This run uses the ASAP7 PDK with modified .lib files. The gates' delay, capacitance and power values were changed, so the results differ from those of the original ASAP7. The other PDK files (.lef, .gds, wire RC) are unchanged.

==> src/rtl/vga_pkg.sv <==
// Timing constants, colour type and 3-3-2 colour expansion for the VGA scan-out path.
// Shared by vga_timing and vga_scanout.
package vga_pkg;

  localparam int H_ACTIVE  = 640;
  localparam int H_FP      = 16;
  localparam int H_SYNC    = 96;
  localparam int H_BP      = 48;
  localparam int H_TOTAL   = H_ACTIVE + H_FP + H_SYNC + H_BP;

  localparam int V_ACTIVE  = 480;
  localparam int V_FP      = 10;
  localparam int V_SYNC    = 2;
  localparam int V_BP      = 33;
  localparam int V_TOTAL   = V_ACTIVE + V_FP + V_SYNC + V_BP;

  localparam int FB_WIDTH  = 320;
  localparam int FB_HEIGHT = 200;
  localparam int V_OFFSET  = 40;

  typedef struct packed {
    logic [3:0] r;
    logic [3:0] g;
    logic [3:0] b;
  } rgb12_t;

  localparam rgb12_t BORDER_COLOR = 12'h000;

  function automatic rgb12_t expand_rgb332(input logic [7:0] p);
    rgb12_t c;
    c.r = {p[7:5], p[7]};
    c.g = {p[4:2], p[4]};
    c.b = {p[1:0], p[1:0]};
    return c;
  endfunction

endpackage

==> src/rtl/vga_timing.sv <==
// 640x480@60 counters, visibility/window/sync flags and pixel-doubled framebuffer address.
// Flags are combinational from the counters; frame_start is registered; no backpressure.
module vga_timing
  import vga_pkg::*;
(
  input  logic       clk,
  input  logic       rst_n,
  output logic [8:0] fb_x,
  output logic [7:0] fb_y,
  output logic       visible,
  output logic       window,
  output logic       hs_n,
  output logic       vs_n,
  output logic       frame_start,
  output logic       vblank
);

  localparam logic [9:0] H_LAST   = 10'(H_TOTAL - 1);
  localparam logic [9:0] V_LAST   = 10'(V_TOTAL - 1);
  localparam logic [9:0] H_VIS    = 10'(H_ACTIVE);
  localparam logic [9:0] V_VIS    = 10'(V_ACTIVE);
  localparam logic [9:0] HS_START = 10'(H_ACTIVE + H_FP);
  localparam logic [9:0] HS_END   = 10'(H_ACTIVE + H_FP + H_SYNC);
  localparam logic [9:0] VS_START = 10'(V_ACTIVE + V_FP);
  localparam logic [9:0] VS_END   = 10'(V_ACTIVE + V_FP + V_SYNC);
  localparam logic [9:0] WIN_LO   = 10'(V_OFFSET);
  localparam logic [9:0] WIN_HI   = 10'(V_OFFSET + 2 * FB_HEIGHT);

  logic [9:0] h;
  logic [9:0] v;
  logic       h_last;
  logic       v_last;

  assign h_last = (h == H_LAST);
  assign v_last = (v == V_LAST);

  // Both counters are written every cycle so they always hold their own next value.
  always_ff @(posedge clk or negedge rst_n) begin
    if (!rst_n) begin
      h           <= '0;
      v           <= '0;
      frame_start <= 1'b0;
    end else begin
      h           <= h_last ? '0 : h + 10'd1;
      v           <= h_last ? (v_last ? '0 : v + 10'd1) : v;
      frame_start <= h_last && v_last;
    end
  end

  assign visible = (h < H_VIS) && (v < V_VIS);
  assign window  = visible && (v >= WIN_LO) && (v < WIN_HI);
  assign hs_n    = !((h >= HS_START) && (h < HS_END));
  assign vs_n    = !((v >= VS_START) && (v < VS_END));
  assign vblank  = (v >= V_VIS);

  // Each framebuffer pixel covers a 2x2 block of screen pixels.
  assign fb_x = window ? h[9:1] : '0;
  assign fb_y = window ? 8'((v - WIN_LO) >> 1) : '0;

endmodule

==> src/rtl/vga_scanout.sv <==
// VGA scan-out: timing, framebuffer read, 8-bit to RGB444 (palette when VGA_PALETTE_EN), letterbox border.
// Latency 2 cycles from counters to colour/sync pins; free-running, no backpressure.
module vga_scanout
  import vga_pkg::*;
(
  input  logic       clk,
  input  logic       rst_n,
  output logic [8:0] read_x,
  output logic [7:0] read_y,
  input  logic [7:0] pixel_data,
  output logic [3:0] vga_r,
  output logic [3:0] vga_g,
  output logic [3:0] vga_b,
  output logic       vga_hs,
  output logic       vga_vs,
  output logic       frame_start,
  output logic       vblank
`ifdef VGA_PALETTE_EN
  ,
  input  logic       pal_we,
  input  logic [7:0] pal_addr,
  input  logic [11:0] pal_data
`endif
);

  logic [8:0] fb_x;
  logic [7:0] fb_y;
  logic       visible;
  logic       window;
  logic       hs_n;
  logic       vs_n;

  vga_timing u_timing (
    .clk         (clk),
    .rst_n       (rst_n),
    .fb_x        (fb_x),
    .fb_y        (fb_y),
    .visible     (visible),
    .window      (window),
    .hs_n        (hs_n),
    .vs_n        (vs_n),
    .frame_start (frame_start),
    .vblank      (vblank)
  );

  logic s1_visible;
  logic s1_window;
  logic s1_hs_n;
  logic s1_vs_n;

  always_ff @(posedge clk or negedge rst_n) begin
    if (!rst_n) begin
      read_x     <= '0;
      read_y     <= '0;
      s1_visible <= 1'b0;
      s1_window  <= 1'b0;
      s1_hs_n    <= 1'b1;
      s1_vs_n    <= 1'b1;
    end else begin
      read_x     <= fb_x;
      read_y     <= fb_y;
      s1_visible <= visible;
      s1_window  <= window;
      s1_hs_n    <= hs_n;
      s1_vs_n    <= vs_n;
    end
  end

  rgb12_t px_color;

`ifdef VGA_PALETTE_EN
  rgb12_t palette [256];

  // Reset loads the fixed 3-3-2 ramp so an unprogrammed palette looks like the plain build.
  always_ff @(posedge clk or negedge rst_n) begin
    if (!rst_n) begin
      for (int i = 0; i < 256; i++) palette[i] <= expand_rgb332(8'(i));
    end else if (pal_we) begin
      palette[pal_addr] <= pal_data;
    end
  end

  assign px_color = palette[pixel_data];
`else
  assign px_color = expand_rgb332(pixel_data);
`endif

  rgb12_t next_color;
  rgb12_t color;

  always_comb begin
    next_color = '0;
    if (s1_window)       next_color = px_color;
    else if (s1_visible) next_color = BORDER_COLOR;
  end

  always_ff @(posedge clk or negedge rst_n) begin
    if (!rst_n) begin
      color  <= '0;
      vga_hs <= 1'b1;
      vga_vs <= 1'b1;
    end else begin
      color  <= next_color;
      vga_hs <= s1_hs_n;
      vga_vs <= s1_vs_n;
    end
  end

  assign vga_r = color.r;
  assign vga_g = color.g;
  assign vga_b = color.b;

endmodule

==> config.mk <==
export PLATFORM = asap7
export DESIGN_NAME = vga_scanout
export DESIGN_NICKNAME = d
export VERILOG_FILES = /design/src/rtl/vga_pkg.sv /design/src/rtl/vga_timing.sv /design/src/rtl/vga_scanout.sv
export SDC_FILE = /design/constraint.sdc
export NUM_CORES = 1
export LEC_CHECK = 0
export ABC_CLOCK_PERIOD_IN_PS = 353
export BUFFER_PORTS_ARGS = -buffer_cell BUFx4_ASAP7_75t_R
export CAP_MARGIN = 5
export CORE_MARGIN = 2
export CORE_UTILIZATION = 35
export CORNER = WC
export CTS_CLUSTER_DIAMETER = 40
export DETAILED_ROUTE_END_ITERATION = 16
export GPL_TIMING_DRIVEN = 0
export PLACE_DENSITY_LB_ADDON = 0.12
export SETUP_SLACK_MARGIN = 50.0
export SLEW_MARGIN = 40
export SYNTH_ARGS = -nofsm -noshare
export SYNTH_HDL_FRONTEND = slang
export SYNTH_SLANG_ARGS = --single-unit
export WC_NLDM_LIB_FILES = /design/modified/asap7sc7p5t_AO_RVT_SS_nldm_211120.lib /design/modified/asap7sc7p5t_INVBUF_RVT_SS_nldm_220122.lib /design/modified/asap7sc7p5t_OA_RVT_SS_nldm_211120.lib /design/modified/asap7sc7p5t_SIMPLE_RVT_SS_nldm_211120.lib /design/modified/asap7sc7p5t_SEQ_RVT_SS_nldm_220123.lib
==> constraint.sdc <==
# times in ps, capacitances in fF
create_clock -name clk -period 353 [get_ports clk]
set_input_delay 35.3 -clock clk [delete_from_list [all_inputs] [get_ports clk]]
set_output_delay 35.3 -clock clk [all_outputs]
set_load 5 [all_outputs]
==> asap7_excerpts/config.mk <==
# Some lines of asap7/config.mk
# The design's config.mk overrides what is set with ?=.
export DONT_USE_CELLS          = *x1p*_ASAP7* *xp*_ASAP7*
export DONT_USE_CELLS          += SDF* ICG*
export PLACE_DENSITY ?= 0.60
export MIN_ROUTING_LAYER       ?= M2
export MIN_CLK_ROUTING_LAYER   ?= M4
export MAX_ROUTING_LAYER       ?= M7
==> asap7_excerpts/tech.lef <==
# Some lines of asap7/lef/asap7_tech_1x_201209.lef
LAYER M2
  TYPE ROUTING ;
  DIRECTION HORIZONTAL ;
  WIDTH 0.018 ;
  PITCH 0.045 0.036 ;
END M2
LAYER M3
  TYPE ROUTING ;
  DIRECTION VERTICAL ;
  PITCH 0.036 ;
  WIDTH 0.018 ;
END M3
LAYER M4
  TYPE ROUTING ;
  DIRECTION HORIZONTAL ;
  PITCH 0.048 ;
  WIDTH 0.024 ;
END M4
LAYER M5
  TYPE ROUTING ;
  DIRECTION VERTICAL ;
  PITCH 0.048 ;
  WIDTH 0.024 ;
END M5
LAYER M6
  TYPE ROUTING ;
  DIRECTION HORIZONTAL ;
  PITCH 0.064 ;
  WIDTH 0.032 ;
END M6
LAYER M7
  TYPE ROUTING ;
  DIRECTION VERTICAL ;
  PITCH 0.064 ;
  WIDTH 0.032 ;
  TYPE ROUTING ;
  DIRECTION VERTICAL ;
END M7
# Some lines of asap7/lef/asap7sc7p5t_28_R_1x_220121a.lef
SITE asap7sc7p5t
  CLASS CORE ;
  SIZE 0.054 BY 0.270 ;
END asap7sc7p5t
==> asap7_excerpts/setRC.tcl <==
# Some lines of asap7/setRC.tcl
# kohm/um and fF/um, for estimates until the routed wires are extracted.
set_layer_rc -layer M2 -resistance 4.62311E-02 -capacitance 1.84542E-01
set_layer_rc -layer M3 -resistance 3.63251E-02 -capacitance 1.53955E-01
set_layer_rc -layer M4 -resistance 2.03083E-02 -capacitance 1.89434E-01
set_layer_rc -layer M5 -resistance 1.93005E-02 -capacitance 1.71593E-01
set_layer_rc -layer M6 -resistance 1.18619E-02 -capacitance 1.76146E-01
set_layer_rc -layer M7 -resistance 1.25311E-02 -capacitance 1.47030E-01
set_wire_rc -signal -resistance 3.23151E-02 -capacitance 1.73323E-01
set_wire_rc -clock -resistance 5.13971E-02 -capacitance 1.44549E-01
==> asap7_excerpts/modified/cells.lib <==
/* modified .lib: these are not the original PDK's values */
/* Excerpt of the modified library that the flow read. Cells: for some kinds of gate, the type with
   the most instances after synthesis of run 1. Some cells of the worst setup path after layout of
   run 1 are included. Some of that path's arcs have their delay table, with only the index points
   near the path's slews and loads. Further tables are examples, with their first few index points
   only. Units and nominal conditions, the same in each file, are given once. Everything else is
   left out. */
/* /design/modified/asap7sc7p5t_AO_RVT_SS_nldm_211120.lib (modified) */
library (asap7sc7p5t_AO_RVT_SS_nldm_211120) {
  delay_model : table_lookup;
  capacitive_load_unit (1,ff);
  leakage_power_unit : "1pW";
  time_unit : "1ps";
  voltage_unit : "1V";
  nom_voltage : 0.63;
  lu_table_template (delay_template_7x7_x1) {
    variable_1 : input_net_transition;
    variable_2 : total_output_net_capacitance;
  }
  cell (AO21x1_ASAP7_75t_R) {
    area : 0.08748;
    leakage_power () {
      value : 2281.67;
    }
    pin (Y) {
      direction : output;
      function : "(A1 * A2) + (B)";
      timing () {
        related_pin : "A1";
        timing_sense : positive_unate;
        timing_type : combinational;
        cell_rise (delay_template_7x7_x1) {
          index_1 ("5, 10, 20");
          index_2 ("0.72, 1.44, 2.88");
          values ( \
            "39.9846, 48.493, 64.1689", \
            "42.0307, 50.5442, 66.2178", \
            "45.9882, 54.4461, 70.1249" \
          );
        }
      }
    }
    pin (A1) {
      direction : input;
      capacitance : 0.514506;
    }
    pin (A2) {
      direction : input;
      capacitance : 0.528252;
    }
    pin (B) {
      direction : input;
      capacitance : 0.529141;
    }
  }
}
/* /design/modified/asap7sc7p5t_INVBUF_RVT_SS_nldm_220122.lib (modified) */
library (asap7sc7p5t_INVBUF_RVT_SS_nldm_211120) {
  lu_table_template (delay_template_7x7_x1) {
    variable_1 : input_net_transition;
    variable_2 : total_output_net_capacitance;
  }
  power_lut_template (power_template_7x7_x1) {
    variable_1 : input_transition_time;
    variable_2 : total_output_net_capacitance;
  }
  cell (BUFx2_ASAP7_75t_R) {
    area : 0.0729;
    leakage_power () {
      value : 3790.66;
    }
    pin (Y) {
      direction : output;
      function : "A";
    }
    pin (A) {
      direction : input;
      capacitance : 0.39507;
    }
  }
  cell (BUFx6f_ASAP7_75t_R) {
    area : 0.1458;
    pin (Y) {
      direction : output;
      function : "A";
      timing () {
        related_pin : "A";
        timing_sense : positive_unate;
        timing_type : combinational;
        cell_fall (delay_template_7x7_x1) {
          index_1 ("20, 40, 80");
          index_2 ("2.88, 5.76, 11.52");
          values ( \
            "29.0963, 32.5144, 38.2165", \
            "36.0457, 39.4872, 45.1593", \
            "46.2789, 49.9791, 55.9898" \
          );
        }
      }
    }
    pin (A) {
      direction : input;
      capacitance : 0.873007;
    }
  }
  cell (INVx1_ASAP7_75t_R) {
    area : 0.04374;
    leakage_power () {
      value : 1131.45;
    }
    pin (Y) {
      direction : output;
      function : "!A";
      internal_power () {
        related_pin : "A";
        rise_power (power_template_7x7_x1) {
          index_1 ("5, 10");
          index_2 ("0.72, 1.44");
          values ( \
            "0.0824554, 0.0837283", \
            "0.0800983, 0.0819127" \
          );
        }
      }
    }
    pin (A) {
      direction : input;
      capacitance : 0.526677;
    }
  }
  cell (INVx2_ASAP7_75t_R) {
    area : 0.05832;
    pin (Y) {
      direction : output;
      function : "!A";
      timing () {
        related_pin : "A";
        timing_sense : negative_unate;
        timing_type : combinational;
        cell_rise (delay_template_7x7_x1) {
          index_1 ("40, 80");
          index_2 ("1.44, 2.88");
          values ( \
            "20.6321, 28.1263", \
            "27.2563, 37.6389" \
          );
        }
      }
    }
    pin (A) {
      direction : input;
      capacitance : 1.00952;
    }
  }
}
/* /design/modified/asap7sc7p5t_OA_RVT_SS_nldm_211120.lib (modified) */
library (asap7sc7p5t_OA_RVT_SS_nldm_211120) {
  lu_table_template (delay_template_7x7_x1) {
    variable_1 : input_net_transition;
    variable_2 : total_output_net_capacitance;
  }
  cell (OAI21x1_ASAP7_75t_R) {
    area : 0.11664;
    leakage_power () {
      value : 3952.06;
    }
    pin (Y) {
      direction : output;
      function : "(!A1 * !A2) + (!B)";
      timing () {
        related_pin : "A1";
        timing_sense : negative_unate;
        timing_type : combinational;
        cell_rise (delay_template_7x7_x1) {
          index_1 ("5, 10");
          index_2 ("0.72, 1.44, 2.88");
          values ( \
            "17.2278, 22.5587, 33.0567", \
            "18.8361, 24.1417, 34.7152" \
          );
        }
      }
    }
    pin (A1) {
      direction : input;
      capacitance : 0.98711;
    }
    pin (A2) {
      direction : input;
      capacitance : 0.839392;
    }
    pin (B) {
      direction : input;
      capacitance : 1.12086;
    }
  }
}
/* /design/modified/asap7sc7p5t_SIMPLE_RVT_SS_nldm_211120.lib (modified) */
library (asap7sc7p5t_SIMPLE_RVT_SS_nldm_211120) {
  lu_table_template (delay_template_7x7_x1) {
    variable_1 : input_net_transition;
    variable_2 : total_output_net_capacitance;
  }
  power_lut_template (power_template_7x7_x1) {
    variable_1 : input_transition_time;
    variable_2 : total_output_net_capacitance;
  }
  cell (AND2x2_ASAP7_75t_R) {
    area : 0.08748;
    leakage_power () {
      value : 2529.48;
    }
    pin (Y) {
      direction : output;
      function : "(A * B)";
      timing () {
        related_pin : "A";
        timing_sense : positive_unate;
        timing_type : combinational;
        cell_rise (delay_template_7x7_x1) {
          index_1 ("5, 10, 20");
          index_2 ("1.44, 2.88");
          values ( \
            "29.1815, 35.0328", \
            "30.6521, 36.5004", \
            "33.3536, 39.1837" \
          );
        }
      }
    }
    pin (A) {
      direction : input;
      capacitance : 0.407221;
    }
    pin (B) {
      direction : input;
      capacitance : 0.446253;
    }
  }
  cell (NAND2x1_ASAP7_75t_R) {
    area : 0.08748;
    leakage_power () {
      value : 2141.79;
    }
    pin (Y) {
      direction : output;
      function : "(!A) + (!B)";
      timing () {
        related_pin : "A";
        timing_sense : negative_unate;
        timing_type : combinational;
        cell_rise (delay_template_7x7_x1) {
          index_1 ("5, 10");
          index_2 ("0.72, 1.44");
          values ( \
            "15.851, 20.8772", \
            "17.5921, 22.6614" \
          );
        }
      }
    }
    pin (A) {
      direction : input;
      capacitance : 1.09138;
    }
    pin (B) {
      direction : input;
      capacitance : 1.09084;
    }
  }
  cell (NOR2x1_ASAP7_75t_R) {
    area : 0.08748;
    leakage_power () {
      value : 2650.96;
    }
    pin (Y) {
      direction : output;
      function : "(!A * !B)";
      timing () {
        related_pin : "A";
        timing_sense : negative_unate;
        timing_type : combinational;
        cell_rise (delay_template_7x7_x1) {
          index_1 ("5, 10, 20");
          index_2 ("0.72, 1.44");
          values ( \
            "17.0125, 22.6857", \
            "19.0037, 24.7189", \
            "22.4507, 28.2086" \
          );
        }
      }
    }
    pin (A) {
      direction : input;
      capacitance : 0.893195;
    }
    pin (B) {
      direction : input;
      capacitance : 0.907871;
    }
  }
  cell (OR4x1_ASAP7_75t_R) {
    area : 0.10206;
    leakage_power () {
      value : 1539.1;
    }
    pin (Y) {
      direction : output;
      function : "(A) + (B) + (C) + (D)";
    }
    pin (A) {
      direction : input;
      capacitance : 0.598307;
    }
    pin (B) {
      direction : input;
      capacitance : 0.55067;
    }
    pin (C) {
      direction : input;
      capacitance : 0.546321;
    }
    pin (D) {
      direction : input;
      capacitance : 0.566942;
    }
  }
  cell (OR5x1_ASAP7_75t_R) {
    area : 0.11664;
    pin (Y) {
      direction : output;
      function : "(A) + (B) + (C) + (D) + (E)";
      timing () {
        related_pin : "A";
        timing_sense : positive_unate;
        timing_type : combinational;
        cell_fall (delay_template_7x7_x1) {
          index_1 ("20, 40");
          index_2 ("0.72, 1.44, 2.88");
          values ( \
            "54.7289, 61.1031, 71.1942", \
            "58.5013, 64.8599, 74.934" \
          );
        }
      }
    }
    pin (A) {
      direction : input;
      capacitance : 0.521703;
    }
    pin (B) {
      direction : input;
      capacitance : 0.469518;
    }
    pin (C) {
      direction : input;
      capacitance : 0.46785;
    }
    pin (D) {
      direction : input;
      capacitance : 0.469232;
    }
    pin (E) {
      direction : input;
      capacitance : 0.509404;
    }
  }
  cell (TIEHIx1_ASAP7_75t_R) {
    area : 0.04374;
    leakage_power () {
      value : 1.91848;
    }
    pin (H) {
      direction : output;
      function : "1";
    }
  }
  cell (XOR2x2_ASAP7_75t_R) {
    area : 0.16038;
    leakage_power () {
      value : 4838.55;
    }
    pin (Y) {
      direction : output;
      function : "(A * !B) + (!A * B)";
      timing () {
        related_pin : "A";
        timing_sense : positive_unate;
        timing_type : combinational;
        when : "!B";
        cell_rise (delay_template_7x7_x1) {
          index_1 ("5, 10");
          index_2 ("1.44, 2.88");
          values ( \
            "32.3966, 38.3846", \
            "33.8251, 39.8003" \
          );
        }
      }
      internal_power () {
        related_pin : "B";
        when : "!A";
        rise_power (power_template_7x7_x1) {
          index_1 ("5, 10");
          index_2 ("1.44, 2.88");
          values ( \
            "0.114272, 0.117767", \
            "0.11357, 0.116925" \
          );
        }
      }
    }
    pin (A) {
      direction : input;
      capacitance : 0.813365;
    }
    pin (B) {
      direction : input;
      capacitance : 0.86511;
    }
  }
}
/* /design/modified/asap7sc7p5t_SEQ_RVT_SS_nldm_220123.lib (modified) */
library (asap7sc7p5t_SEQ_RVT_SS_nldm_220123) {
  lu_table_template (delay_template_7x7) {
    variable_1 : input_net_transition;
    variable_2 : total_output_net_capacitance;
  }
  power_lut_template (passive_power_template_7x1) {
    variable_1 : input_transition_time;
  }
  cell (DFFASRHQNx1_ASAP7_75t_R) {
    area : 0.37908;
    leakage_power () {
      value : 4565;
    }
    pin (QN) {
      direction : output;
      function : "IQN";
      timing () {
        related_pin : "CLK";
        timing_sense : non_unate;
        timing_type : rising_edge;
        cell_fall (delay_template_7x7) {
          index_1 ("80, 160, 320");
          index_2 ("0.72, 1.44, 2.88");
          values ( \
            "89.268, 97.34, 109.564", \
            "102.753, 110.812, 123.032", \
            "121.916, 129.903, 142.087" \
          );
        }
      }
    }
    pin (CLK) {
      direction : input;
      capacitance : 0.48172;
      internal_power () {
        when : "(!D * !RESETN * !SETN * !QN)";
        rise_power (passive_power_template_7x1) {
          index_1 ("5, 10");
          values ( \
            "0.11887, 0.11799" \
          );
        }
      }
    }
    pin (D) {
      direction : input;
      capacitance : 0.58587;
    }
    pin (RESETN) {
      direction : input;
      capacitance : 0.781468;
    }
    pin (SETN) {
      direction : input;
      capacitance : 1.13932;
    }
    ff (IQN,IQNN) {
      clear : "!SETN";
      clocked_on : "CLK";
      next_state : "!D";
      preset : "!RESETN";
    }
  }
}
(results with the modified .lib)
# Word level (Yosys, flattened, before mapping)
# Cells that the tools add are included.
classes:
  add_sub_neg: 3
  n_mul: 0
  div: 0
  order_cmp: 9
  eq_ne: 2
  shifts: 0
  mux: 5
  bitwise_logic: 0
  n_reduce_logical: 8
op_table:
  columns: ["op", "n"]
  rows:
  - ["10-bit by 9-bit < comparator with 1-bit output, second input constant", 3]
  - ["10-bit by 1-bit adder with 10-bit output, second input constant", 2]
  - ["10-bit == test, second input constant", 2]
  - ["10-bit by 9-bit >= comparator with 1-bit output, second input constant", 2]
  - ["10-bit < comparator, second input constant", 2]
  - ["10-bit two-way mux", 2]
  - ["12-bit two-way mux", 1]
  - ["10-bit >= comparator, second input constant", 1]
  - ["10-bit by 6-bit >= comparator with 1-bit output, second input constant", 1]
  - ["9-bit two-way mux", 1]
  - ["9-bit by 6-bit subtractor with 9-bit output, second input constant", 1]
  - ["8-bit two-way mux", 1]
  - ["1-bit logical AND", 6]
  - ["1-bit zero test", 2]
totals:
  register_bits: 55
  latch_bits: 0
  ram_bits: 0
  mem_bits_ro: 0
  in_bits: 10
  out_inout_bits: 33
  word_cells: 40
  memories: 0

# Longest topological paths before layout
# Gate-level depths: netlist of run 1.
logic_depth:
  ltp_word: 5
  ltp_mapped: 6
  ltp_nobuf: 4

# Cells and area by module
# A second synthesis of run 1 with hierarchy kept.
hier_totals:
  cells_unflattened: 225
  area_unflattened_um2: 35.765
by_module_without_submodules:
  columns: ["module", "n_inst", "cells_each", "area_per_inst_um2", "seq_area_each_um2"]
  rows:
  - ["vga_timing", 1, 152, 21.520, 7.961]
  - ["vga_scanout", 1, 73, 14.245, 11.372]

# Worst setup path before layout of run 1
# OpenSTA, ideal clock, no wires.
synth_timing:
  kind: "flip-flop to flip-flop"
  from: "register u_timing.h[4]"
  to: "register u_timing.v[8]"
  setup_time_ps: 29.7
  arrival_ps: 360.4
  required_time_ps: 323.3
  setup_slack_ps: -37.0
  stages_incl_launch_ff: 6
  n_path_buf: 1
  period_less_slack_ps: 390.0
  cell_sequence: "DFFASRHQNx1 > BUFx4f > OR5x1 > OR5x1 > OR5x1 > XOR2x2"
synth_via:
  elab_chain_cells: 1
synth_rtl:
  columns: ["item", "line", "source"]
  rows:
  - ["start, declared", "vga_timing.sv:29", "logic [9:0] h;"]
  - ["start signal, assigned", "vga_timing.sv:44", "h <= h_last ? '0 : h + 10'd1;"]
  - ["10-bit == test", "vga_timing.sv:34", "assign h_last = (h == H_LAST);"]
  - ["end signal, assigned", "vga_timing.sv:45", "v <= h_last ? (v_last ? '0 : v + 10'd1) : v;"]
  - ["end, declared", "vga_timing.sv:30", "logic [9:0] v;"]
# Every way passes these cells.
# A chain may end at the register's enable or synchronous reset.

# Worst setup path after layout of run 1
layout_timing:
  from: "register u_timing.h[2]"
  to: "register u_timing.frame_start"
layout_via:
  elab_chain_cells: 2
layout_rtl:
  columns: ["item", "line", "source"]
  rows:
  - ["10-bit == test", "vga_timing.sv:34", null]
  - ["1-bit logical AND", "vga_timing.sv:46", "frame_start <= h_last && v_last;"]
  - ["end signal, assigned", "vga_timing.sv:46", null]
  - ["end, declared", "vga_timing.sv:14", "output logic frame_start,"]
# Every way passes these cells.

# Cells and area after synthesis of run 1, for the excerpt's cell types
synth_cell_usage:
  columns: ["lib_cell", "n", "total_area_um2"]
  rows:
  - ["DFFASRHQNx1", 51, 19.333]
  - ["INVx1", 41, 1.793]
  - ["BUFx2", 16, 1.166]
  - ["NOR2x1", 15, 1.312]
  - ["AND2x2", 14, 1.225]
  - ["OR4x1", 11, 1.123]
  - ["XOR2x2", 9, 1.443]
  - ["NAND2x1", 6, 0.525]
  - ["OAI21x1", 5, 0.583]
  - ["OR5x1", 4, 0.467]
  - ["AO21x1", 4, 0.350]
  - ["BUFx6f", 1, 0.146]
  - ["INVx2", 1, 0.058]
  - ["TIEHIx1", 1, 0.044]
  - ["types not in the excerpt (16)", 48, 5.336]
  - ["all cells", 227, 34.905]

# Cell delays on the worst setup path of the routed design of run 1
# Extracted parasitics: loads include the wires, and delays are computed at the effective capacitance, not at the whole load.
layout_launch:
  kind: "flip-flop to flip-flop"
  launch_clock_arrival_ps: 88.2
layout_arcs:
  columns: ["lib_cell", "pins", "edges", "input_wire_delay_ps", "input_transition_ps", "fanout", "output_load_fF", "cell_delay_ps"]
  rows:
  - ["DFFASRHQNx1", "CLK->QN", "rise->fall", 0.0, 83.3, 1, 0.90, 91.8]
  - ["BUFx6f", "A->Y", "fall->fall", 0.1, 31.7, 3, 2.77, 33.0]
  - ["OR5x1", "E->Y", "fall->fall", 0.2, 12.5, 1, 1.23, 69.5]
  - ["OR5x1", "A->Y", "fall->fall", 0.2, 28.9, 3, 2.46, 69.8]
  - ["BUFx6f", "A->Y", "fall->fall", 0.2, 41.0, 5, 4.47, 37.9]
  - ["OR4x1", "B->Y", "fall->fall", 0.7, 16.4, 4, 3.41, 67.3]
  - ["INVx2", "A->Y", "fall->rise", 0.6, 45.8, 1, 0.68, 17.4]
layout_capture:
  arrival_ps: 477.1
  required_time_ps: 419.3
  setup_slack_ps: -57.8

(results with the modified .lib)
==> impl_results.md, run 1 <==
* Outcome: finished with violations
* Failing checks: setup timing
* Final nets at 380
* Setup CP Type: reg2reg
* Max Freq at 2430 MHz
* DRC at 0
* PD cells at 2350 nW/µm²
* Post-Synthesis Cell Area at 34.9 µm²
* DR vias at 2,287
* Register area at 19.3 µm²
* Synth Register Bits at 51
* Hold Path Class: in2async
* Global route total overflow at 0
* Share of cells above drive strength 1 at 0.439
* Clock Sinks at 51
* FP Rows at 36
* Yosys warns at 1
* Clock Path Buffers at 2
* Residual antenna-violating net count after detailed routing at 0
* Total power at 0.000120 W
* Root Buffer: BUFx2
* Vias in the first global route at 2,239
* Hpwl dp at 462 µm
* DR vias/cell at 5.16
* Maximum VDD drop at 1570 µV
* Cells after Synth at 227
* Startpoint Class: register
* Core area at 96.1 µm²
* Crit path required time at 419 ps
* Pleak at 1280 nW
* Cell Count, Final, Fillers Out at 443
* Max-cap violations at 0
* Measured slew at the worst slew-check pin at 92.5 ps
* Post-route worst setup slack at -57.8 ps
* Top post-synthesis cells by area: DFFASRHQNx1 55%, INVx1 5.1%, XOR2x2 4.1%
* Skew final at 11.1 ps
* Starting Density at 0.363
* CP arrival at 477 ps
* Clock transition at the registers of the reported paths at 84 ps
* Worst rel slew slack at 0.711
* Sequential fraction of the synthesis area at 0.554
* Die Ht at 14.0 µm
* Inst Count DP at 393
* Slew Limit Fails at 0
* PortBufs at 42
* CP max FO at 5
* Largest net degree at the start of global routing at 22
* Die area at 196 µm²
* Antenna diodes at 0
* Final period util at 1.16
* Biggest area consumer among synthesized cells: DFFASRHQNx1
* Post-Route WL at 656 µm
* Count of cell types in the netlist at 30
* Routed WL per cell at 1.48 µm
* First-pass DRT Iterations at 3
* CTS Buf Count at 5
* First-pass GRT wire length at 1100 µm
* Initial DRC Count at 86
* Worst-skew pair later-pin latency at 89 ps
* CTS tree: built
* Syn-to-layout area delta at 46.2%
* Unrepaired setup endpoints after global routing: true
* Final setup vio count at 30
* Ys async rst share at 1.00
* Area of the multi-input gates at 12.3 µm²
* Final core occ at 0.531
* Setup tns final at -739 ps
* Main synth FF type: DFFASRHQNx1
* Crit. End Element: register
* Minimum clock period at 411 ps
* I/O pin cnt at 43
* Syn Area/Cell at 0.154 µm²
* GPL Wtd Cong at 0.533
* H-tree depth at 2
* Share of the synthesized area in the top cell type at 0.554
* Horiz. Die Dim at 14.0 µm
* Fin. Hold Viols at 0
* Fillers at 514
* GRT Total Usage at 0.0432
[layout by cell type, fill, tap and decap left out, types with 10 or more instances in the layout]
cell	count
DFFASRHQNx1	51
TIEHIx1	51
INVx1	40
BUFx4	37
BUFx6f	34
BUFx2	30
NOR2x1	13
AND2x2	12
OR4x1	11
AND3x1	10
[timing repair]
| action | in CTS | in global routing |
|---|---|---|
| setup buffers | 17 | 3 |
| setup endpoints to repair | 39 | 39 |
| endpoints found under the hold margin | 59 | 0 |
| hold buffers | 19 | 0 |
| gates cloned | 3 | 0 |
| resized for setup | 17 | 9 |
| pin swaps | 16 | 17 |
[stage by stage]
step	setup slack, ps	instance area (µm²)	hold WS [ps]
after global placement	-45.0	44.0	59.9
final	-57.8	51.0	11.2
after CTS	-54.3	50.4	6.18
after global routing	-66.9	51.0	5.36
after floorplan	-19.8	37.7	-1.54
after detailed placement	-45.7	44.7	55.9
[worst max-delay path, stage by stage, from the launching register on]
cell         delay (ps)
DFFASRHQNx1          92
BUFx6f               33
OR5x1                69
OR5x1                70
BUFx6f               38
OR4x1                67
INVx2                17
[state kept, by name, summed over array words and instances (netlist names)]
| signal | count |
|---|---|
| s1_vs_n | 1 |
| u_timing.frame_start | 1 |
| vga_g | 3 |
| read_y | 8 |
| vga_vs | 1 |
| read_x | 9 |
| u_timing.v | 10 |
| s1_window | 1 |
| vga_hs | 1 |
| s1_hs_n | 1 |
| u_timing.h | 10 |
| vga_b | 2 |
| vga_r | 3 |
[synthesized netlist by cell type (2+ instances only)]
library cell and instances:
AND2x2 14, AND3x1 10, AND3x2 3, AND4x1 2
AO21x1 4, AO31x2 2, BUFx2 16, BUFx3 4
DFFASRHQNx1 51, INVx1 41, NAND2x1 6, NOR2x1 15
OA211x2 2, OAI21x1 5, OR2x2 6, OR3x1 8
OR4x1 11, OR5x1 4, XNOR2x2 4, XOR2x2 9
[cells by family (layout without fill, tap and decap cells)]
logic type      after synthesis  in the layout  share of synthesized area
compound gates               16             16                     0.0593
xor+xnor                     14             14                     0.0647
buf+inv                      64            157                      0.104
flops                        51             51                      0.554
other cells                   1             51                    0.00125
simple gates                 81             82                      0.217
[report_power, final]
part / total, W / leakage (nW) / internal, W / switching [W]
Combinational: 0.0000129 / 1150 / 0.00000465 / 0.00000708
Clock: 0.0000638 / 18.4 / 0.0000148 / 0.0000490
Sequential: 0.0000435 / 115 / 0.0000434 / 0
Total: 0.000120 / 1280 / 0.0000628 / 0.0000561
[area by class of cell]
| type | instances | area share |
|---|---|---|
| Tap cell | 72 | 0.0411 |
| Sequential cell | 51 | 0.379 |
| Timing Repair Buffer | 85 | 0.193 |
| Multi-Input combinational cell | 112 | 0.241 |
| Clock inverter | 3 | 0.0106 |
| Inverter | 42 | 0.0366 |
| Buffer | 22 | 0.0491 |
| Tie cell | 51 | 0.0437 |
| Clock buffer | 5 | 0.00714 |
[final timing paths]
check	start	to	slack, ps	depth (start not counted)
max reg2reg	u_timing.h[2]$_DFF_PN0_	u_timing.frame_start$_DFF_PN0_	-58	6
max	u_timing.h[2]$_DFF_PN0_	u_timing.frame_start$_DFF_PN0_	-58	6
min in group clk	pixel_data[7]	vga_r[0]$_DFF_PN0_	29	4
min reg2reg	s1_vs_n$_DFF_PN1_	vga_vs$_DFF_PN1_	57	1
min	rst_n	s1_hs_n$_DFF_PN1_	11	4
max in group asynchronous	rst_n	u_timing.h[8]$_DFF_PN0_	282	4
[per-layer routing]
layer	track usage	vias to the layer above	wire length, µm
M5	0.0166	0	29
M1	-	931	-
M2	0.0888	1240	255
M3	0.0923	90	334
M7	0	-	0
M4	0.0117	26	36
M6	0	0	0
Power figures use the tool's default switching activity.
==> inputs of run 2 (changes only) <==
--- a/config.mk
+++ b/config.mk
@@ -5,13 +5,12 @@
 export SDC_FILE = /design/constraint.sdc
 export NUM_CORES = 1
 export LEC_CHECK = 0
-export ABC_CLOCK_PERIOD_IN_PS = 353
+export ABC_CLOCK_PERIOD_IN_PS = 470
 export BUFFER_PORTS_ARGS = -buffer_cell BUFx4_ASAP7_75t_R
 export CAP_MARGIN = 5
 export CORE_MARGIN = 2
 export CORE_UTILIZATION = 35
 export CORNER = WC
-export CTS_CLUSTER_DIAMETER = 40
 export DETAILED_ROUTE_END_ITERATION = 16
 export GPL_TIMING_DRIVEN = 0
 export PLACE_DENSITY_LB_ADDON = 0.12
@@ -19,5 +18,7 @@
 export SLEW_MARGIN = 40
 export SYNTH_ARGS = -nofsm -noshare
 export SYNTH_HDL_FRONTEND = slang
+export SYNTH_HIERARCHICAL = 1
+export SYNTH_MINIMUM_KEEP_SIZE = 0
 export SYNTH_SLANG_ARGS = --single-unit
 export WC_NLDM_LIB_FILES = /design/modified/asap7sc7p5t_AO_RVT_SS_nldm_211120.lib /design/modified/asap7sc7p5t_INVBUF_RVT_SS_nldm_220122.lib /design/modified/asap7sc7p5t_OA_RVT_SS_nldm_211120.lib /design/modified/asap7sc7p5t_SIMPLE_RVT_SS_nldm_211120.lib /design/modified/asap7sc7p5t_SEQ_RVT_SS_nldm_220123.lib
==> constraint.sdc (replaced) <==
# times in ps, capacitances in fF
create_clock -name clk -period 470 [get_ports clk]
set_input_delay 47 -clock clk [delete_from_list [all_inputs] [get_ports clk]]
set_output_delay 47 -clock clk [all_outputs]
set_load 5 [all_outputs]
(results with the modified .lib)
==> impl_results.md, run 2 <==
* Sequential fraction of the synthesis area at 0.541 (-0.0133)
* Share of cells above drive strength 1 at 0.399 (-0.0399)
* Setup tns final at 0 ps (+739 ps)
* Largest net degree at the start of global routing at 21 (-4.5%)
* Measured slew at the worst slew-check pin at 109 ps (+16.6 ps)
* Startpoint Class: register
* Most common cell in the netlist: DFFASRHQNx1
* Clock Path Buffers at 2 (unchanged)
* Largest regs: u_timing/h: 10 flops, u_timing/v: 10 flops, read_x: 9 flops
* Root Buffer: BUFx2
* Worst Hold Endpoint: vga_r[0]$_DFF_PN0_
* Hpwl dp at 464 µm (+0.50%)
* Starting Density at 0.366 (+0.00295)
* Count of cell types in the netlist at 34 (+13%)
* M4 WL at 37 µm (+2.8%)
* First-pass DRT Iterations at 2 (-1)
* Die Ht at 14.1 µm (+0.87%)
* DR vias/cell at 5.27 (+2.1%)
* Residual antenna-violating net count after detailed routing at 0 (unchanged)
* CTS Buf Count at 5 (unchanged)
* Post-Synthesis Cell Area at 35.8 µm² (+2.5%)
* Vias in the first global route at 2,054 (-8.3%)
* Unrepaired setup endpoints after global routing: false
* Minimum clock period at 409 ps (-1.99 ps)
* Syn-to-layout area delta at 35.0%
* Pleak at 1110 nW (-13%)
* Maximum VDD drop at 1060 µV (-32%)
* Detail Route M3 WL at 299 µm (-10%)
* Outcome: completed
* I/O pin cnt at 43 (unchanged)
* Max Freq at 2450 MHz (+0.49%)
* Biggest area consumer among synthesized cells: DFFASRHQNx1
* Hold Path Class: in2reg
* Global route total overflow at 0 (unchanged)
* Antenna diodes at 0 (unchanged)
* Syn Area/Cell at 0.159 µm² (+3.4%)
* Yosys warns at 33 (+32)
* CP max FO at 5 (unchanged)
* Core area at 97.6 µm² (+1.6%)
* Fin. Hold Viols at 0 (unchanged)
* Final nets at 357 (-6.1%)
* Ys async rst share at 1.00 (unchanged)
* Post-Route WL at 618 µm (-5.8%)
* Horiz. Die Dim at 14.1 µm (+0.87%)
* FP Rows at 36 (unchanged)
* Routed WL per cell at 1.47 µm (-0.63%)
* Crit. End Element: register
* Clock Sinks at 51 (unchanged)
* Worst rel slew slack at 0.659 (-0.0518)
* PD cells at 1800 nW/µm² (-24%)
* First-pass GRT wire length at 1030 µm (-7.0%)
* Reg2reg path depth at 5 (-1)
* Cells after Synth at 225 (-0.88%)
* Setup CP Type: reg2reg
* Worst-skew pair later-pin latency at 88 ps (about the same)
* Skew final at 10.3 ps (-0.778 ps)
* Synth Register Bits at 51 (unchanged)
* Initial DRC Count at 68 (-21%)
* Slew Limit Fails at 0 (unchanged)
* Die area at 199 µm² (+1.8%)
* DRC at 0 (unchanged)
* CTS tree: built
* M2 Routed Length at 252 µm (-1.2%)
* R2r setup slk at 61 ps (+119 ps)
* Final setup vio count at 0 (-100%)
* Critical R2R Capture: u_timing/v[0]$_DFFE_PN0P_
* Max-cap violations at 0 (unchanged)
* RR Startpoint: u_timing/h[1]$_DFF_PN0_
* Clock transition at the registers of the reported paths at 78 ps (-6 ps)
* Crit path required time at 534 ps (+115 ps)
* Final period util at 0.870 (-0.294)
* CP arrival at 473 ps (-4 ps)
* WHS at 14.9 ps (+3.76 ps)
* PortBufs at 42 (unchanged)
* GRT Total Usage at 0.0394 (-0.00384)
* Worst hold start: pixel_data[7]
* Hold Path Stages at 3
* Most frequent cells in the layout: 51 x DFFASRHQNx1, 51 x TIEHIx1, 42 x BUFx4, 41 x INVx1, 26 x BUFx2
* H-tree depth at 2 (unchanged)
* GPL Wtd Cong at 0.519 (-2.6%)
* Main synth FF type: DFFASRHQNx1
* Total power at 0.0000867 W (-28%)
* Share of the synthesized area in the top cell type at 0.541 (-0.0133)
* DR vias at 2,213 (-3.2%)
* Synth top cells by count: 51 x DFFASRHQNx1, 41 x INVx1, 15 x AND2x4
* Top post-synthesis cells by area: DFFASRHQNx1 54%, AND2x4 6.1%, INVx1 5.0%
[run 2: layout make-up]
class | count | area (µm²)
Clock inverter | 3 | 0.467
Tap cell | 72 | 2.10
Fill cell | 532 | 49.4
Clock buffer | 5 | 0.365
Timing Repair Buffer | 66 | 7.33
Multi-Input combinational cell | 110 | 12.7
Sequential cell | 51 | 19.3
Tie cell | 51 | 2.23
Buffer | 18 | 1.63
Inverter | 44 | 2.10
[run 2: how the worst max path moves through the flow]
stage,startpoint,to,slack (ps)
CTS,u_timing/v[5]$_DFFE_PN0P_,read_y[3]$_DFF_PN0_,47
global route,u_timing/h[1]$_DFF_PN0_,u_timing/v[0]$_DFFE_PN0P_,50
finish,u_timing/h[1]$_DFF_PN0_,u_timing/v[0]$_DFFE_PN0P_,61
floorplan,u_timing/h[1]$_DFF_PN0_,u_timing/v[0]$_DFFE_PN0P_,69
global placement,u_timing/v[3]$_DFFE_PN0P_,read_y[3]$_DFF_PN0_,46
detailed placement,u_timing/v[3]$_DFFE_PN0P_,read_y[3]$_DFF_PN0_,45
[run 2: critical path: stages, from the launching register on]
cell         delay, ps
DFFASRHQNx1         91
BUFx6f              35
OR5x1               68
OR5x1               88
AOI211x1            44
AO21x2              59
[run 2: cells by family after synthesis]
group                  after synthesis  share of synthesized area
buffers and inverters               62                      0.104
flip-flops                          51                      0.541
XOR/XNOR                            12                     0.0538
AO/OA/AOI/OAI                       19                     0.0583
other                                2                    0.00245
AND/OR/NAND/NOR                     79                      0.241
[run 2: what timing repair did]
item	in CTS	in global routing
setup endpoints to repair	13	13
gates resized for setup	1	2
endpoints found under the hold margin	22	0
pin swaps	2	7
hold buffers	11	0
setup buffers	2	9
cloned	0	0
[run 2: per-layer routing]
metal / up-vias / global-route usage / part of all wire
M4: 26 / 0.0120 / 0.060
M2: 1207 / 0.0872 / 0.41
M3: 87 / 0.0775 / 0.48
M5: 0 / 0.0154 / 0.045
M7: - / 0 / 0
M6: 0 / 0 / 0
M1: 893 / - / -
[run 2: stage by stage]
stage / instance area, µm² / setup WS, ps / std cells / utilization
2_1_floorplan: 37.9 / 68.5 / 274 / -
5_1_grt: 48.3 / 50.2 / 420 / 0.494
3_3_place_gp: 44.3 / 45.9 / 388 / 0.454
4_1_cts: 46.9 / 47.0 / 411 / 0.480
3_5_place_dp: 44.9 / 44.8 / 390 / 0.460
6_report: 48.3 / 61.2 / 420 / 0.494
[run 2: power by group]
group          internal (W)    total, W  leakage (nW)  switching, W
Clock             0.0000101   0.0000448          15.9     0.0000347
Sequential        0.0000326   0.0000327           115             0
Combinational    0.00000294  0.00000920           981    0.00000528
==> inputs of run 3 (changes only) <==
--- a/config.mk
+++ b/config.mk
@@ -6,19 +6,17 @@
 export NUM_CORES = 1
 export LEC_CHECK = 0
 export ABC_CLOCK_PERIOD_IN_PS = 470
-export BUFFER_PORTS_ARGS = -buffer_cell BUFx4_ASAP7_75t_R
 export CAP_MARGIN = 5
 export CORE_MARGIN = 2
 export CORE_UTILIZATION = 35
 export CORNER = WC
 export DETAILED_ROUTE_END_ITERATION = 16
+export DONT_BUFFER_PORTS = 1
 export GPL_TIMING_DRIVEN = 0
 export PLACE_DENSITY_LB_ADDON = 0.12
 export SETUP_SLACK_MARGIN = 50.0
 export SLEW_MARGIN = 40
 export SYNTH_ARGS = -nofsm -noshare
 export SYNTH_HDL_FRONTEND = slang
-export SYNTH_HIERARCHICAL = 1
-export SYNTH_MINIMUM_KEEP_SIZE = 0
 export SYNTH_SLANG_ARGS = --single-unit
 export WC_NLDM_LIB_FILES = /design/modified/asap7sc7p5t_AO_RVT_SS_nldm_211120.lib /design/modified/asap7sc7p5t_INVBUF_RVT_SS_nldm_220122.lib /design/modified/asap7sc7p5t_OA_RVT_SS_nldm_211120.lib /design/modified/asap7sc7p5t_SIMPLE_RVT_SS_nldm_211120.lib /design/modified/asap7sc7p5t_SEQ_RVT_SS_nldm_220123.lib
(results with the modified .lib)
==> impl_results.md, run 3 (synthesis results as in run 1) <==
* GRT Total Usage at 0.0387 (-0.000624)
* First-pass DRT Iterations at 2 (unchanged)
* CTS tree: built
* Fin. Hold Viols at 0 (unchanged)
* Largest net degree at the start of global routing at 48 (+130%)
* Slew Limit Fails at 0 (unchanged)
* CP Capture Point: u_timing.v[8]$_DFFE_PN0P_
* Clock Path Buffers at 2 (unchanged)
* Routed WL per cell at 1.58 µm (+7.4%)
* First-pass GRT wire length at 1000 µm (-2.6%)
* Die Ht at 14.0 µm (-0.86%)
* H-tree depth at 2 (unchanged)
* R2r setup slk at 61 ps (about the same)
* RR Startpoint: u_timing.h[4]$_DFF_PN0_
* Die area at 196 µm² (-1.7%)
* DP Worst Slack at 60.5 ps (+15.7 ps)
* Post-Route WL at 615 µm (-0.49%)
* Final nets at 326 (-8.7%)
* Placement Cell Area at 39.2 µm² (-13%)
* Final setup vio count at 0 (unchanged)
* M4 WL at 42 µm (+14%)
* Clock transition at the registers of the reported paths at 89 ps (+11 ps)
* Pleak at 702 nW (-37%)
* Setup tns final at 0 ps (unchanged)
* Measured slew at the worst slew-check pin at 111 ps (+1.72 ps)
* Final period util at 0.870 (about the same)
* CP Launch Point: u_timing.h[4]$_DFF_PN0_
* Hold Path Class: in2reg
* CTS Buf Count at 5 (unchanged)
* Antenna diodes at 0 (unchanged)
* Core area at 96.1 µm² (-1.6%)
* PD cells at 2110 nW/µm² (+18%)
* M2 Routed Length at 253 µm (+0.40%)
* Initial DRC Count at 27 (-60%)
* Skew final at 11.8 ps (+1.53 ps)
* Clock Sinks at 51 (unchanged)
* DR vias/cell at 5.42 (+2.8%)
* Minimum clock period at 409 ps (-0.0224 ps)
* Vias in the first global route at 1,944 (-5.4%)
* Max Freq at 2450 MHz (about the same)
* Unrepaired setup endpoints after global routing: true
* Post-route worst setup slack at 61.2 ps (+0.0224 ps)
* Largest regs: u_timing.h: 10 flops, u_timing.v: 10 flops, read_x: 9 flops
* Detail Route M3 WL at 298 µm (-0.33%)
* GPL Wtd Cong at 0.530 (+2.2%)
* Worst rel slew slack at 0.654 (-0.00536)
* I/O pin cnt at 43 (unchanged)
* Starting Density at 0.363 (-0.00295)
* Syn-to-layout area delta at 22.8%
* Max-cap violations at 0 (unchanged)
* Crit path required time at 539 ps (+5 ps)
* DRC at 0 (unchanged)
* Reg2reg path depth at 5 (unchanged)
* PortBufs at 0 (-100%)
* Outcome: completed
* FP Rows at 36 (unchanged)
* DR vias at 2,107 (-4.8%)
* Global route total overflow at 0 (unchanged)
* Most frequent cells in the layout: 51 x DFFASRHQNx1, 51 x TIEHIx1, 50 x BUFx2, 41 x INVx1
* Residual antenna-violating net count after detailed routing at 0 (unchanged)
* Hpwl dp at 432 µm (-7.0%)
* Maximum VDD drop at 1260 µV (+19%)
* Post-route cell area at 42.9 µm² (-11%)
* Setup CP Type: reg2reg
* Critical R2R Capture: u_timing.v[8]$_DFFE_PN0P_
* Total power at 0.0000905 W (+4.4%)
* CP max FO at 9 (+4)
* Hold Path Stages at 4 (+1)
* Worst-skew pair later-pin latency at 91 ps (+4 ps)
* Startpoint Class: register
* Root Buffer: BUFx2
* Crit. End Element: register
* CP arrival at 478 ps (+5 ps)
* Share of cells above drive strength 1 at 0.341 (-0.0587)
* Horiz. Die Dim at 14.0 µm (-0.86%)
## run 3: changes by cell type in the layout (fill, tap and decap cells not counted), sizes merged, moves of 3 or more
cell,change
AND2,-5
AND3,+7
AO21,-3
BUF,-30
NAND3,-3
NOR2,+5
OR3,-3
OR5,-3
XOR2,+3
## run 3: layout make-up
type / count / area (µm²)
well taps: 72 / 2.10
clock buffers: 5 / 0.365
fillers: 513 / 53.2
tie cells: 51 / 2.23
multi-input cells: 111 / 12.0
flip-flops and latches: 51 / 19.3
clock inverters: 3 / 0.554
plain buffers: 22 / 1.81
repair buffers: 32 / 2.61
inverters: 42 / 1.85
## run 3: what timing repair did
| item | 4_1_cts | 5_1_grt |
|---|---|---|
| endpoints found under the setup margin | 1 | 13 |
| endpoints found under the hold margin | 59 | 4 |
| gates cloned | 1 | 0 |
| hold buffers | 29 | 1 |
| setup buffers | 0 | 1 |
| pin swaps | 2 | 2 |
## run 3: power breakdown
part           leakage, nW  internal [W]  switching (W)
sequential             115     0.0000326              0
combinational          567    0.00000193     0.00000509
clock                 20.8     0.0000118      0.0000383
total                  702     0.0000464      0.0000434
## run 3: worst max-delay path: stages (launching register included)
cell	delay, ps
DFFASRHQNx1	92
BUFx6f	38
OR5x1	66
OR5x1	68
OR5x1	71
XOR2x2	52
## run 3: how the worst min path moves through the flow
stage	endpoint	slack, ps	start
after floorplan	s1_hs_n$_DFF_PN1_	10	rst_n
after global placement	s1_vs_n$_DFF_PN1_	21	rst_n
after detailed placement	s1_vs_n$_DFF_PN1_	19	rst_n
after CTS	vga_hs$_DFF_PN1_	0.5	rst_n
after global routing	vga_r[0]$_DFF_PN0_	14	pixel_data[7]
final	vga_r[0]$_DFF_PN0_	24	pixel_data[7]
## run 3: per-layer routing
layer  global-route usage  share of wire  vias up
M7                      0              0        -
M6                      0              0        0
M5                 0.0143          0.034        0
M4                 0.0109          0.068       23
M3                 0.0768           0.48       93
M2                 0.0869           0.41     1169
M1                      -              -      822
## run 3: stage by stage
step           std cells  hold WS (ps)   util
2_1_floorplan        277          10.2      -
3_3_place_gp         349          21.4  0.408
3_5_place_dp         349          19.2  0.408
4_1_cts              387         0.522  0.443
5_1_grt              389          14.0  0.446
6_report             389          23.7  0.446
